File: config.mk
export PLATFORM = asap7
export DESIGN_NAME = bf16_div_seq
export DESIGN_NICKNAME = d
export VERILOG_FILES = /design/src/rtl/bf16_div_seq.sv
export SDC_FILE = /design/constraint.sdc
export NUM_CORES = 1
export LEC_CHECK = 0
export BUFFER_PORTS_ARGS = -buffer_cell BUFx2_ASAP7_75t_R
export CAP_MARGIN = 0
export CORE_ASPECT_RATIO = 2
export CORE_MARGIN = 1
export CORE_UTILIZATION = 40
export CORNER = TC
export CTS_CLUSTER_DIAMETER = 20
export DETAILED_ROUTE_END_ITERATION = 6
export REMOVE_ABC_BUFFERS = 1
export SYNTH_ARGS = -nofsm -noshare
export SYNTH_HDL_FRONTEND = slang
export SYNTH_SLANG_ARGS = --single-unit
File: constraint.sdc
# times in ps, capacitances in fF
create_clock -name clk -period 800 [get_ports clk]
set_clock_uncertainty 20 [all_clocks]
set_input_delay 80 -clock clk [delete_from_list [all_inputs] [get_ports clk]]
set_output_delay 80 -clock clk [all_outputs]
set_load 0.5 [all_outputs]
File: src/rtl/bf16_div_seq.sv
// Sequential bfloat16 divider (a / b): restoring mantissa division, one quotient bit per clock.
// Optional macro BF16_DIV_ROUND_NEAREST_EN selects round-to-nearest-even; default truncates.
module bf16_div_seq #(
    parameter int N     = 16,
    parameter int QBITS = 10
) (
    input  logic         clk,
    input  logic         rst,
    input  logic         in_valid,
    output logic         in_ready,
    input  logic [N-1:0] a,
    input  logic [N-1:0] b,
    output logic         out_valid,
    input  logic         out_ready,
    output logic [N-1:0] result,
    output logic         overflow,
    output logic         underflow,
    output logic         div_by_zero,
    output logic         invalid
);

    typedef enum logic [1:0] {IDLE, DIVIDE, NORM, DONE} state_t;

    state_t state_reg, state_next;

    logic                    sign_reg;
    logic signed [9:0]       exp_reg;
    logic [7:0]              mb_reg;
    logic [9:0]              rem_reg;
    logic [QBITS-1:0]        q_reg;
    logic [3:0]              cnt_reg;
    logic [N-1:0]            result_reg;
    logic                    overflow_reg;
    logic                    underflow_reg;
    logic                    div_by_zero_reg;
    logic                    invalid_reg;

    // Operand classification, identical for both inputs
    logic [N-1:0] opnd [2];
    logic [1:0]   is_zero;
    logic [1:0]   is_inf;
    logic [1:0]   is_nan;

    assign opnd[0] = a;
    assign opnd[1] = b;

    genvar gi;
    generate
        for (gi = 0; gi < 2; gi++) begin : g_cls
            assign is_zero[gi] = (opnd[gi][14:7] == 8'h00);
            assign is_inf[gi]  = (opnd[gi][14:7] == 8'hFF) && (opnd[gi][6:0] == 7'h00);
            assign is_nan[gi]  = (opnd[gi][14:7] == 8'hFF) && (opnd[gi][6:0] != 7'h00);
        end
    endgenerate

    logic              sgn;
    logic              sp_hit;
    logic [N-1:0]      sp_result;
    logic              sp_invalid;
    logic              sp_dbz;
    logic signed [9:0] e_init;

    assign sgn    = a[15] ^ b[15];
    assign e_init = $signed({2'b00, a[14:7]}) - $signed({2'b00, b[14:7]}) + 10'sd127;

    always_comb begin
        sp_hit     = 1'b1;
        sp_result  = 16'h0000;
        sp_invalid = 1'b0;
        sp_dbz     = 1'b0;
        if (is_nan[0] || is_nan[1] || (is_zero[0] && is_zero[1]) || (is_inf[0] && is_inf[1])) begin
            sp_result  = 16'h7FC0;
            sp_invalid = 1'b1;
        end else if (is_inf[0]) begin
            sp_result = {sgn, 8'hFF, 7'h00};
        end else if (is_zero[1]) begin
            sp_result = {sgn, 8'hFF, 7'h00};
            sp_dbz    = 1'b1;
        end else if (is_inf[1] || is_zero[0]) begin
            sp_result = {sgn, 15'h0000};
        end else begin
            sp_hit = 1'b0;
        end
    end

    // One restoring-division step; remainder is stored pre-shifted for the next bit
    logic       rem_ge;
    logic [9:0] rem_sub;

    assign rem_ge  = (rem_reg >= {2'b00, mb_reg});
    assign rem_sub = rem_ge ? (rem_reg - {2'b00, mb_reg}) : rem_reg;

    // Normalisation and rounding of the finished quotient
    logic [7:0]        mant_pre;
    logic [7:0]        mant_fin;
    logic              guard;
    logic              sticky;
    logic signed [9:0] e_norm;
    logic signed [9:0] e_fin;
    logic [N-1:0]      norm_result;
    logic              norm_ovf;
    logic              norm_unf;
    logic              norm_unused;

    always_comb begin
        if (q_reg[9]) begin
            mant_pre = q_reg[9:2];
            guard    = q_reg[1];
            sticky   = q_reg[0] | (rem_reg != 10'd0);
            e_norm   = exp_reg;
        end else begin
            mant_pre = q_reg[8:1];
            guard    = q_reg[0];
            sticky   = (rem_reg != 10'd0);
            e_norm   = exp_reg - 10'sd1;
        end
    end

`ifdef BF16_DIV_ROUND_NEAREST_EN
    logic       round_up;
    logic [8:0] mant_sum;

    assign round_up = guard & (sticky | mant_pre[0]);
    assign mant_sum = {1'b0, mant_pre} + {8'h00, round_up};

    always_comb begin
        if (mant_sum[8]) begin
            mant_fin = 8'h80;
            e_fin    = e_norm + 10'sd1;
        end else begin
            mant_fin = mant_sum[7:0];
            e_fin    = e_norm;
        end
    end
`else
    assign mant_fin = mant_pre;
    assign e_fin    = e_norm;
`endif

    // Hidden bit is always set; guard/sticky only matter when rounding
    assign norm_unused = ^{guard, sticky, mant_fin[7]};

    always_comb begin
        norm_result = {sign_reg, e_fin[7:0], mant_fin[6:0]};
        norm_ovf    = 1'b0;
        norm_unf    = 1'b0;
        if (e_fin >= 10'sd255) begin
            norm_result = {sign_reg, 8'hFF, 7'h00};
            norm_ovf    = 1'b1;
        end else if (e_fin <= 10'sd0) begin
            norm_result = {sign_reg, 15'h0000};
            norm_unf    = 1'b1;
        end
    end

    always_ff @(posedge clk or posedge rst) begin
        if (rst) begin
            state_reg <= IDLE;
        end else begin
            state_reg <= state_next;
        end
    end

    always_comb begin
        state_next = state_reg;
        case (state_reg)
            IDLE: begin
                if (in_valid) begin
                    state_next = sp_hit ? DONE : DIVIDE;
                end
            end
            DIVIDE: begin
                if (cnt_reg == 4'(QBITS - 1)) begin
                    state_next = NORM;
                end
            end
            NORM: begin
                state_next = DONE;
            end
            DONE: begin
                if (out_ready) begin
                    state_next = IDLE;
                end
            end
            default: begin
                state_next = IDLE;
            end
        endcase
    end

    always_ff @(posedge clk or posedge rst) begin
        if (rst) begin
            sign_reg        <= 1'b0;
            exp_reg         <= 10'sd0;
            mb_reg          <= 8'h00;
            rem_reg         <= 10'd0;
            q_reg           <= '0;
            cnt_reg         <= 4'd0;
            result_reg      <= '0;
            overflow_reg    <= 1'b0;
            underflow_reg   <= 1'b0;
            div_by_zero_reg <= 1'b0;
            invalid_reg     <= 1'b0;
        end else begin
            case (state_reg)
                IDLE: begin
                    if (in_valid) begin
                        sign_reg <= sgn;
                        if (sp_hit) begin
                            result_reg      <= sp_result;
                            overflow_reg    <= 1'b0;
                            underflow_reg   <= 1'b0;
                            div_by_zero_reg <= sp_dbz;
                            invalid_reg     <= sp_invalid;
                        end else begin
                            rem_reg <= {3'b001, a[6:0]};
                            mb_reg  <= {1'b1, b[6:0]};
                            exp_reg <= e_init;
                            q_reg   <= '0;
                            cnt_reg <= 4'd0;
                        end
                    end
                end
                DIVIDE: begin
                    rem_reg <= rem_sub << 1;
                    q_reg   <= {q_reg[QBITS-2:0], rem_ge};
                    cnt_reg <= cnt_reg + 4'd1;
                end
                NORM: begin
                    result_reg      <= norm_result;
                    overflow_reg    <= norm_ovf;
                    underflow_reg   <= norm_unf;
                    div_by_zero_reg <= 1'b0;
                    invalid_reg     <= 1'b0;
                end
                default: begin
                end
            endcase
        end
    end

    assign in_ready    = (state_reg == IDLE) & ~rst;
    assign out_valid   = (state_reg == DONE);
    assign result      = result_reg;
    assign overflow    = overflow_reg;
    assign underflow   = underflow_reg;
    assign div_by_zero = div_by_zero_reg;
    assign invalid     = invalid_reg;

endmodule

---- Word-level counts from Yosys, hierarchy flattened ----
Cells that the tools add are included.
word-level totals
  register bits after elaboration ......... 65
  bits in latches ......................... 0
  memory bits (writable) .................. 0
  ROM bits ................................ 0
  input bits .............................. 36
  output and inout port bits .............. 22
  memories ................................ 0
cells by class
  add/sub/neg operators ................... 5
  multipliers ............................. 0
  div/mod/pow operators ................... 0
  $lt $le $gt $ge ......................... 3
  eq/ne operators ......................... 11
  shifts and indexed selects .............. 0
  multiplexer cells ....................... 47
  bitwise logic cells ..................... 4
  reductions and logical operators ........ 24
operators by type and width
  cell                   count
  $mux 16                6
  $mux 10                5
  $pmux 10 s2            2
  $pmux 16 s2            1
  $mux 15                2
  $mux 1                 17
  $eq 8x8->1 const B     2
  $logic_not 8->1        2
  $logic_not 7->1        2
  $reduce_bool 7->1      2
  $reduce_and 3->1       4
  $add 9x8->10 const B   1
  $ge 10x8->1            1
  $ge 10x9->1 const B    1
  $le 10x1->1 const B    1
  $sub 10x2->10 const B  1
  $mux 9                 1
  $sub 8x8->9            1
  $sub 9x8->9            1
  $mux 2                 4
  $mux 4                 2
  $ne 2x2->1 const B     4
  $pmux 1 s2             4
  $pmux 2 s4             1
  other kinds (15)       26

---- Depth between registers and ports, before layout ----
Gate-level depths: netlist (run 1).
  depth after elaboration ................. 10
  mapped depth ............................ 16
  gate-level depth less buffers ........... 15

---- Least setup slack after synthesis (run 1) ----
No wires, ideal clock.
  path type ............................... register -> register
  start point ............................. register mb_reg[0]
  end point ............................... register rem_reg[5]
  library setup time ...................... 18.8 ps
  arrival ................................. 445.7 ps
  setup slack ............................. 315.5 ps
  cell stages (with the launch flop) ...... 17
  path through ............................ DFFASRHQNx1 INVx1 AND2x2 FAx1 INVx1 FAx1 INVx1 FAx1 MAJx2 MAJx2 MAJx2 MAJx2 NOR2x1 BUFx3 NOR2x1 XNOR2x2 OA21x2
between the ends
  longest elaborated chain between the ends .. 3
  elaborated cells between the ends (all ways) .. 4
RTL lines
  item                                        RTL line  text
  start, declared                             28        logic [7:0] mb_reg;
  start signal, assigned                      217       mb_reg <= {1'b1, b[6:0]};
  $sub 9x8->9 or $ge 10x8->1 (tied branches)  91, 90
  $mux 9 *                                    91        assign rem_sub = rem_ge ? (rem_reg - {2'b00, mb_reg}) : rem_reg;
  $pmux 10 s2 *                               205       case (state_reg)
  end signal, assigned                        216       rem_reg <= {3'b001, a[6:0]};
  end signal, assigned                        225       rem_reg <= rem_sub << 1;
  end, declared                               29        logic [9:0] rem_reg;
Mark *: on every way between the ends. The rest lies on a longest branch, timed or not.
A chain may end at the register's enable or synchronous reset.

---- Worst setup path after layout (run 1) ----
  start point ............................. register mb_reg[0]
  end point ............................... register rem_reg[6]
Same word-level chain as after synthesis.

==> metrics.md, run 1 <==
| Metric | Value |
|---|---|
| Count of synthesis-stage warnings from yosys | `1` |
| Pin count of the biggest net entering global routing | `66` |
| # IOs | `58` |
| Count of unique library cells instantiated by Yosys | `46` |
| First-pass detailed-route iteration total | `4` |
| Final nets | `608` |
| Layout cell share with drive strength beyond 1 | `34.73%` |
| Hold WC Path Type | `in2reg` |
| Top area cells in the synthesized netlist | `DFFASRHQNx1_ASAP7_75t_R 38%, XNOR2x2_ASAP7_75t_R 5.0%, XOR2x2_ASAP7_75t_R 4.5%` |
| Crit Path Max Fanout | `11` |
| Global route total overflow | `0` |
| Type of element capturing the critical path | `register` |
| Post-DRT Antenna Nets | `0` |
| Endpoint of the worst register-to-register path | `rem_reg[6]$_DFFE_PP0P_` |
| Slew at the pin closest to its max-slew limit | `202.5 ps` |
| Total inserted antenna cells | `0` |
| RSZ-0062 raised after global routing | `no` |
| Peak clock frequency supported by timing | `1.879 GHz` |
| Data arrival time of the critical path | `569 ps` |
| Initial core utilization | `40.54%` |
| Max reg flops | `16` |
| Die Span X | `11.00 um` |
| Share of the synthesized area in compound gates (AO/OA/AOI/OAI) | `21.43%` |
| Cells on worst reg2reg path | `15` |
| Worst hold path startpoint | `b[6]` |
| Share of synthesized cell area in full adder, half adder and majority cells | `2.972%` |
| Number of synthesized register bits | `65` |
| Clock input transition at the sequential cells of the worst setup and hold paths | `21 ps` |
| Placer Congestion | `0.5452` |
| Synth Instances | `457` |
| Wire length of the first global-routing pass | `2052 um` |
| Number of global-route vias before repair | `4297` |
| Standard cell area after detailed placement | `73.56 sq um` |
| Detailed-route vias per instance | `6.260` |
| Placeable core region | `159.7 sq um` |
| TritonCTS clock tree | `done` |
| Share of the synthesized netlist area taken by xor and xnor gates | `9.680%` |
| Hold Path Stages | `2` |
| Post-CTS Hold Buffers | `0` |
| Clock latency at the later pin of the worst-skew pair | `63 ps` |
| Syn avg cell area | `0.1417 sq um` |
| Site row count | `66` |
| # setup viols final | `0` |
| Share of synthesized registers carrying an async set or reset | `100.0%` |
| Worst VDD drop | `2232 uV` |
| Crit path kind | `reg2reg` |
| Time the worst path needs with I/O delays and setup | `532.3 ps` |
| Predominant post-synthesis flop cell | `DFFASRHQNx1_ASAP7_75t_R` |
| Half-perimeter wire length of the detailed placement result | `1024 um` |
| Total via count after detailed routing | `4413` |
| Most area-hungry cell type in the Yosys netlist | `DFFASRHQNx1_ASAP7_75t_R` |
| Total length of routed wires | `1272 um` |
| Fill cell total of the finished layout | `864` |
| Start of the worst register-to-register path | `mb_reg[0]$_DFFE_PP0P_` |
| Power density over cell area | `7731 nW/um^2` |
| Post-CTS Setup Repair Bufs | `0` |
| Overall Global Routing Usage | `7.268%` |
| Synth-to-layout area growth | `16.39%` |
| Buffers added on ports | `57` |
| Post-cts gate resize count | `0` |
| Post-route clock period utilization | `66.54%` |
| Post-Syn Area | `64.76 sq um` |
| Required time of the critical path | `836 ps` |
| Maximum level of the CTS H-tree | `3` |
| Non-Filler Cell Area, Final | `75.38 sq um` |
| Max-slew violations | `0` |
| Static leakage power | `48.78 nW` |
| Destination of the worst hold path | `mb_reg[6]$_DFFE_PP0P_` |
| Clock root buffer | `BUFx4_ASAP7_75t_R` |
| Sequential share of the synthesized area | `38.05%` |
| First-iteration detailed-routing DRC count | `104` |
| Status | `finished clean` |
| Share of the synthesized area in the top cell type | `38.05%` |
| Critical path origin | `mb_reg[0]$_DFFE_PP0P_` |
| Basic-gate share of the synthesized area counting and, or, nand and nor cells | `19.99%` |
| Residual DRC count | `0` |
| Die area | `219.9 sq um` |
| Worst slew margin relative to its limit | `36.73%` |
| Setup TNS | `0 ps` |
| Max Root-Sink Buffers | `2` |
| Number of buffers inserted during clock tree synthesis | `9` |
| Sink count of the clock tree | `65` |
| R2R setup slack | `268 ps` |
| Number of hold violations in the final report | `0` |
| Max-Cap Viols | `0` |
| Main combinational cell family by area after synthesis | `compound AO/OA/AOI/OAI gates` |
| Die outline height | `19.99 um` |
| Commonest cells after routing, fill and taps aside | `65 x DFFASRHQNx1_ASAP7_75t_R, 65 x TIEHIx1_ASAP7_75t_R, 63 x INVx1_ASAP7_75t_R, 58 x BUFx2_ASAP7_75t_R, 30 x NAND2x1_ASAP7_75t_R` |
| Average routed wire per standard cell | `1.804 um` |
| CP startpoint kind | `register` |
==> synthesized netlist by cell type (all sizes together) (10+ instances only) <==
| cell type | number |
|---|---|
| XNOR2 | 21 |
| AOI21 | 12 |
| XOR2 | 18 |
| NOR2 | 22 |
| NAND2 | 32 |
| OR4 | 10 |
| OAI22 | 10 |
| BUF | 21 |
| AND2 | 12 |
| INV | 66 |
| AO21 | 19 |
| AO32 | 11 |
| AND3 | 17 |
| AO221 | 10 |
| OAI21 | 12 |
| OR3 | 19 |
| OR2 | 11 |
| DFFASRHQN | 65 |
| OA21 | 22 |
| MAJ | 10 |
==> area by class of cell <==
type / count / area [sq um] / share of cell area, %
tie: 65 / 2.843 / 3.772
inverter: 66 / 2.960 / 3.926
clock inverter: 1 / 0.07290 / 0.09671
multi-input combinational: 304 / 35.02 / 46.46
timing repair buffer: 58 / 4.243 / 5.629
sequential: 65 / 24.64 / 32.69
tap: 132 / 3.849 / 5.106
clock buffer: 14 / 1.750 / 2.321
==> worst max-delay path, cell delays in order, from the launching register on <==
cell and delay (ps):
DFFASRHQNx1_ASAP7_75t_R 73, INVx1_ASAP7_75t_R 20, AND2x2_ASAP7_75t_R 25, FAx1_ASAP7_75t_R 16, INVx1_ASAP7_75t_R 18, FAx1_ASAP7_75t_R 25, INVx1_ASAP7_75t_R 21, FAx1_ASAP7_75t_R 27
MAJx2_ASAP7_75t_R 36, MAJx2_ASAP7_75t_R 31, MAJx2_ASAP7_75t_R 29, MAJx2_ASAP7_75t_R 35, NOR2x1_ASAP7_75t_R 50, OR2x2_ASAP7_75t_R 39, XNOR2x2_ASAP7_75t_R 34, OA21x2_ASAP7_75t_R 23
==> through the flow <==
stage               worst slack, ps  hold slack, ps  instances  power (W)  utilization, %
global placement              281.6           37.34        690  0.0005082           46.05
floorplan                     298.7           34.13        500  0.0004629               -
global route                  250.3           15.89        705  0.0006060           47.19
finish                        267.7           20.25        705  0.0005828           47.19
detailed placement            272.9           37.11        690  0.0005130           46.05
CTS                           268.7           18.37        705  0.0005857           47.19
==> routing by layer <==
layer,share of wire (%),up-vias,global-route usage [%],wire (um)
M6,0,0,0,0
M5,4.3,0,3.186,55
M7,0,-,0,0
M1,-,1732,-,-
M3,58,152,16.85,735
M2,32,2488,13.02,410
M4,5.6,41,1.911,71
==> worst max-delay path by stage <==
stage	endpoint	depth (start not counted)
floorplan	rem_reg[6]$_DFFE_PP0P_	15
global placement	rem_reg[6]$_DFFE_PP0P_	15
detailed placement	rem_reg[6]$_DFFE_PP0P_	15
CTS	rem_reg[6]$_DFFE_PP0P_	15
global route	rem_reg[6]$_DFFE_PP0P_	15
finish	rem_reg[6]$_DFFE_PP0P_	15
==> power by group <==
part | total (W) | switching [W] | internal [W]
registers | 0.000206 | 0.0000538 | 0.000152
logic | 0.000302 | 0.000132 | 0.000170
clock network | 0.0000746 | 0.0000340 | 0.0000406
total | 0.000583 | 0.000219 | 0.000363
==> kinds of logic after synthesis <==
logic type | after synthesis
DFF | 65
and+or+nand+nor | 138
buffers and inverters | 87
adders and majority gates | 13
xor gates and xnor gates | 39
other | 1
AOI/OAI and AO/OA | 114
Note: power is estimated with default switching activity, not from simulation.
==> run 2: changes to the inputs <==
clock period = 470 ps   (was 800 ps; I/O delays follow)
==> metrics.md, run 2 (synthesis gave the netlist of run 1 again) <==
| Metric | Value |
|---|---|
| Status | `finished clean (unchanged)` |
| Synth-to-layout area growth | `21.07% (was 16.39%)` |
| Start of the worst register-to-register path | `mb_reg[0]$_DFFE_PP0P_ (unchanged)` |
| Clock root buffer | `BUFx4_ASAP7_75t_R (unchanged)` |
| Number of global-route vias before repair | `4511 (was 4297)` |
| Wire length of the first global-routing pass | `2125 um (was 2052 um)` |
| Overall Global Routing Usage | `7.519% (was 7.268%)` |
| Max reg flops | `16 (unchanged)` |
| Residual DRC count | `0 (unchanged)` |
| Area taken by flip-flops and latches | `24.64 sq um (unchanged)` |
| Clock input transition at the sequential cells of the worst setup and hold paths | `24 ps (was 21 ps)` |
| Final nets | `647 (was 608)` |
| Standard cell area after detailed placement | `75.22 sq um (was 73.56 sq um)` |
| Pin count of the biggest net entering global routing | `66 (unchanged)` |
| Peak clock frequency supported by timing | `2.144 GHz (was 1.879 GHz)` |
| Average routed wire per standard cell | `1.765 um (was 1.804 um)` |
| Static leakage power | `52.47 nW (was 48.78 nW)` |
| Required time of the critical path | `495 ps (was 836 ps)` |
| Layout cell share with drive strength beyond 1 | `38.99% (was 34.73%)` |
| Worst slew margin relative to its limit | `33.66% (was 36.73%)` |
| Number of hold violations in the final report | `0 (unchanged)` |
| First-iteration detailed-routing DRC count | `102 (was 104)` |
| Fill cell total of the finished layout | `880 (was 864)` |
| Critical path origin | `mb_reg[0]$_DFFE_PP0P_ (unchanged)` |
| Crit Path Max Fanout | `5 (was 11)` |
| Hold WC Path Type | `in2reg (unchanged)` |
| # setup viols final | `0 (unchanged)` |
| TritonCTS clock tree | `done (unchanged)` |
| Data arrival time of the critical path | `492 ps (was 569 ps)` |
| Site row count | `66 (unchanged)` |
| CP startpoint kind | `register (unchanged)` |
| Maximum level of the CTS H-tree | `3 (unchanged)` |
| Max-Cap Viols | `0 (unchanged)` |
| Die outline height | `19.99 um (unchanged)` |
| Global route total overflow | `0 (unchanged)` |
| Placeable core region | `159.7 sq um (unchanged)` |
| # IOs | `58 (unchanged)` |
| First-pass detailed-route iteration total | `4 (unchanged)` |
| Footprint of the multi-input gates | `35.17 sq um (was 35.02 sq um)` |
| Post-DRT Antenna Nets | `0 (unchanged)` |
| Most common cell after layout, fill and taps aside | `BUFx2_ASAP7_75t_R` |
| Slew at the pin closest to its max-slew limit | `212.3 ps (was 202.5 ps)` |
| Die Span X | `11.00 um (unchanged)` |
| Total via count after detailed routing | `4613 (was 4413)` |
| Type of element capturing the critical path | `register (unchanged)` |
| Setup TNS | `0 ps (unchanged)` |
| Worst hold path startpoint | `b[0] (was b[6])` |
| Total inserted antenna cells | `0 (unchanged)` |
| Cells on worst reg2reg path | `15 (unchanged)` |
| Half-perimeter wire length of the detailed placement result | `1033 um (was 1024 um)` |
| Total length of routed wires | `1315 um (was 1272 um)` |
| Power density over cell area | `13180 nW/um^2 (was 7731 nW/um^2)` |
| Non-Filler Cell Area, Final | `78.41 sq um (was 75.38 sq um)` |
| Placer Congestion | `0.5402 (was 0.5452)` |
| Detailed-route vias per instance | `6.192 (was 6.260)` |
| Buffers added on ports | `57 (unchanged)` |
| Sink count of the clock tree | `65 (unchanged)` |
| Die area | `219.9 sq um (unchanged)` |
| Worst path setup slack after routing | `3.518 ps (was 267.7 ps)` |
| Number of buffers inserted during clock tree synthesis | `9 (unchanged)` |
| Hold Path Stages | `3 (was 2)` |
| Time the worst path needs with I/O delays and setup | `466.5 ps (was 532.3 ps)` |
| Post-route clock period utilization | `99.25% (was 66.54%)` |
| Commonest cells after routing, fill and taps aside | `72 x BUFx2_ASAP7_75t_R, 65 x DFFASRHQNx1_ASAP7_75t_R, 65 x TIEHIx1_ASAP7_75t_R, 63 x INVx1_ASAP7_75t_R, 30 x NAND2x1_ASAP7_75t_R (was 65 x DFFASRHQNx1_ASAP7_75t_R, 65 x TIEHIx1_ASAP7_75t_R, 63 x INVx1_ASAP7_75t_R, 58 x BUFx2_ASAP7_75t_R, 30 x NAND2x1_ASAP7_75t_R)` |
| Crit path kind | `reg2reg (unchanged)` |
| Clock latency at the later pin of the worst-skew pair | `64 ps (was 63 ps)` |
| Initial core utilization | `40.54% (unchanged)` |
| DP Worst Slack | `-20.06 ps (was 272.9 ps)` |
| Worst VDD drop | `3481 uV (was 2232 uV)` |
| Max-slew violations | `0 (unchanged)` |
| Max Root-Sink Buffers | `2 (unchanged)` |
| RSZ-0062 raised after global routing | `yes (was no)` |
run 2: changes by cell type in the layout (fill, tap and decap cells not counted), sizes merged:
cell	change
NOR2	+1
BUF	+34
INV	+5
run 2: metal layers:
layer	GRT usage (%)	wire length, um	up-vias
M7	0	0	-
M6	0	0	0
M5	2.895	42	0
M4	1.911	81	31
M3	17.73	769	170
M2	13.53	421	2600
M1	-	-	1812
run 2: area by class of cell:
cell class	count	share of cell area, %
clock buffer	10	1.395
clock inverter	6	0.6508
inverter	66	3.775
multi-input combinational	305	44.85
sequential	65	31.42
tap	132	4.909
tie	65	3.626
timing repair buffer	96	9.372
run 2: final timing paths:
check                           slack (ps)                endpoint
worst max-delay path                     4  rem_reg[6]$_DFFE_PP0P_
worst min-delay path                     4   mb_reg[0]$_DFFE_PP0P_
worst max register to register           4  rem_reg[6]$_DFFE_PP0P_
worst min register to register          38   result[9]$_DFFE_PP0P_
max in group asynchronous              355  rem_reg[6]$_DFFE_PP0P_
min in group asynchronous               17   result[4]$_DFFE_PP0P_
run 2: worst max-delay path: stages, from the launching register on:
cell and delay (ps):
DFFASRHQNx1_ASAP7_75t_R 62, INVx1_ASAP7_75t_R 14, AND2x2_ASAP7_75t_R 23, FAx1_ASAP7_75t_R 21, INVx1_ASAP7_75t_R 18, FAx1_ASAP7_75t_R 29
INVx1_ASAP7_75t_R 20, FAx1_ASAP7_75t_R 29, MAJx2_ASAP7_75t_R 33, MAJx2_ASAP7_75t_R 25, MAJx2_ASAP7_75t_R 24, MAJx2_ASAP7_75t_R 30
NOR2x2_ASAP7_75t_R 22, OR2x2_ASAP7_75t_R 29, XNOR2x2_ASAP7_75t_R 28, OA21x2_ASAP7_75t_R 20
run 2: what timing repair did:
item	in CTS	in global routing
pin swaps	5	4
setup buffers	2	2
endpoints found under the hold margin	11	4
hold buffers	11	4
endpoints found under the setup margin	10	10
cloned	1	0
resized for setup	1	0
run 2: power breakdown:
group / switching (W) / internal, W / total, W / leakage [nW]
combinational: 0.000253 / 0.000332 / 0.000585 / 39.5
sequential: 0.0000766 / 0.000259 / 0.000336 / 11.1
clock: 0.0000653 / 0.0000476 / 0.000113 / 1.90
total: 0.000395 / 0.000639 / 0.00103 / 52.5
run 2: stage by stage:
| step | power (W) | utilization, % | std cells | hold WS (ps) |
|---|---|---|---|---|
| final | 0.001034 | 49.09 | 745 | 4.081 |
| after global routing | 0.001075 | 49.09 | 745 | 0.01991 |
| after CTS | 0.001032 | 48.80 | 739 | 0.1108 |
| after detailed placement | 0.0009076 | 47.09 | 709 | 36.61 |
| after global placement | 0.0009009 | 47.09 | 709 | 37.04 |
| after floorplan | 0.0007879 | - | 500 | 34.13 |
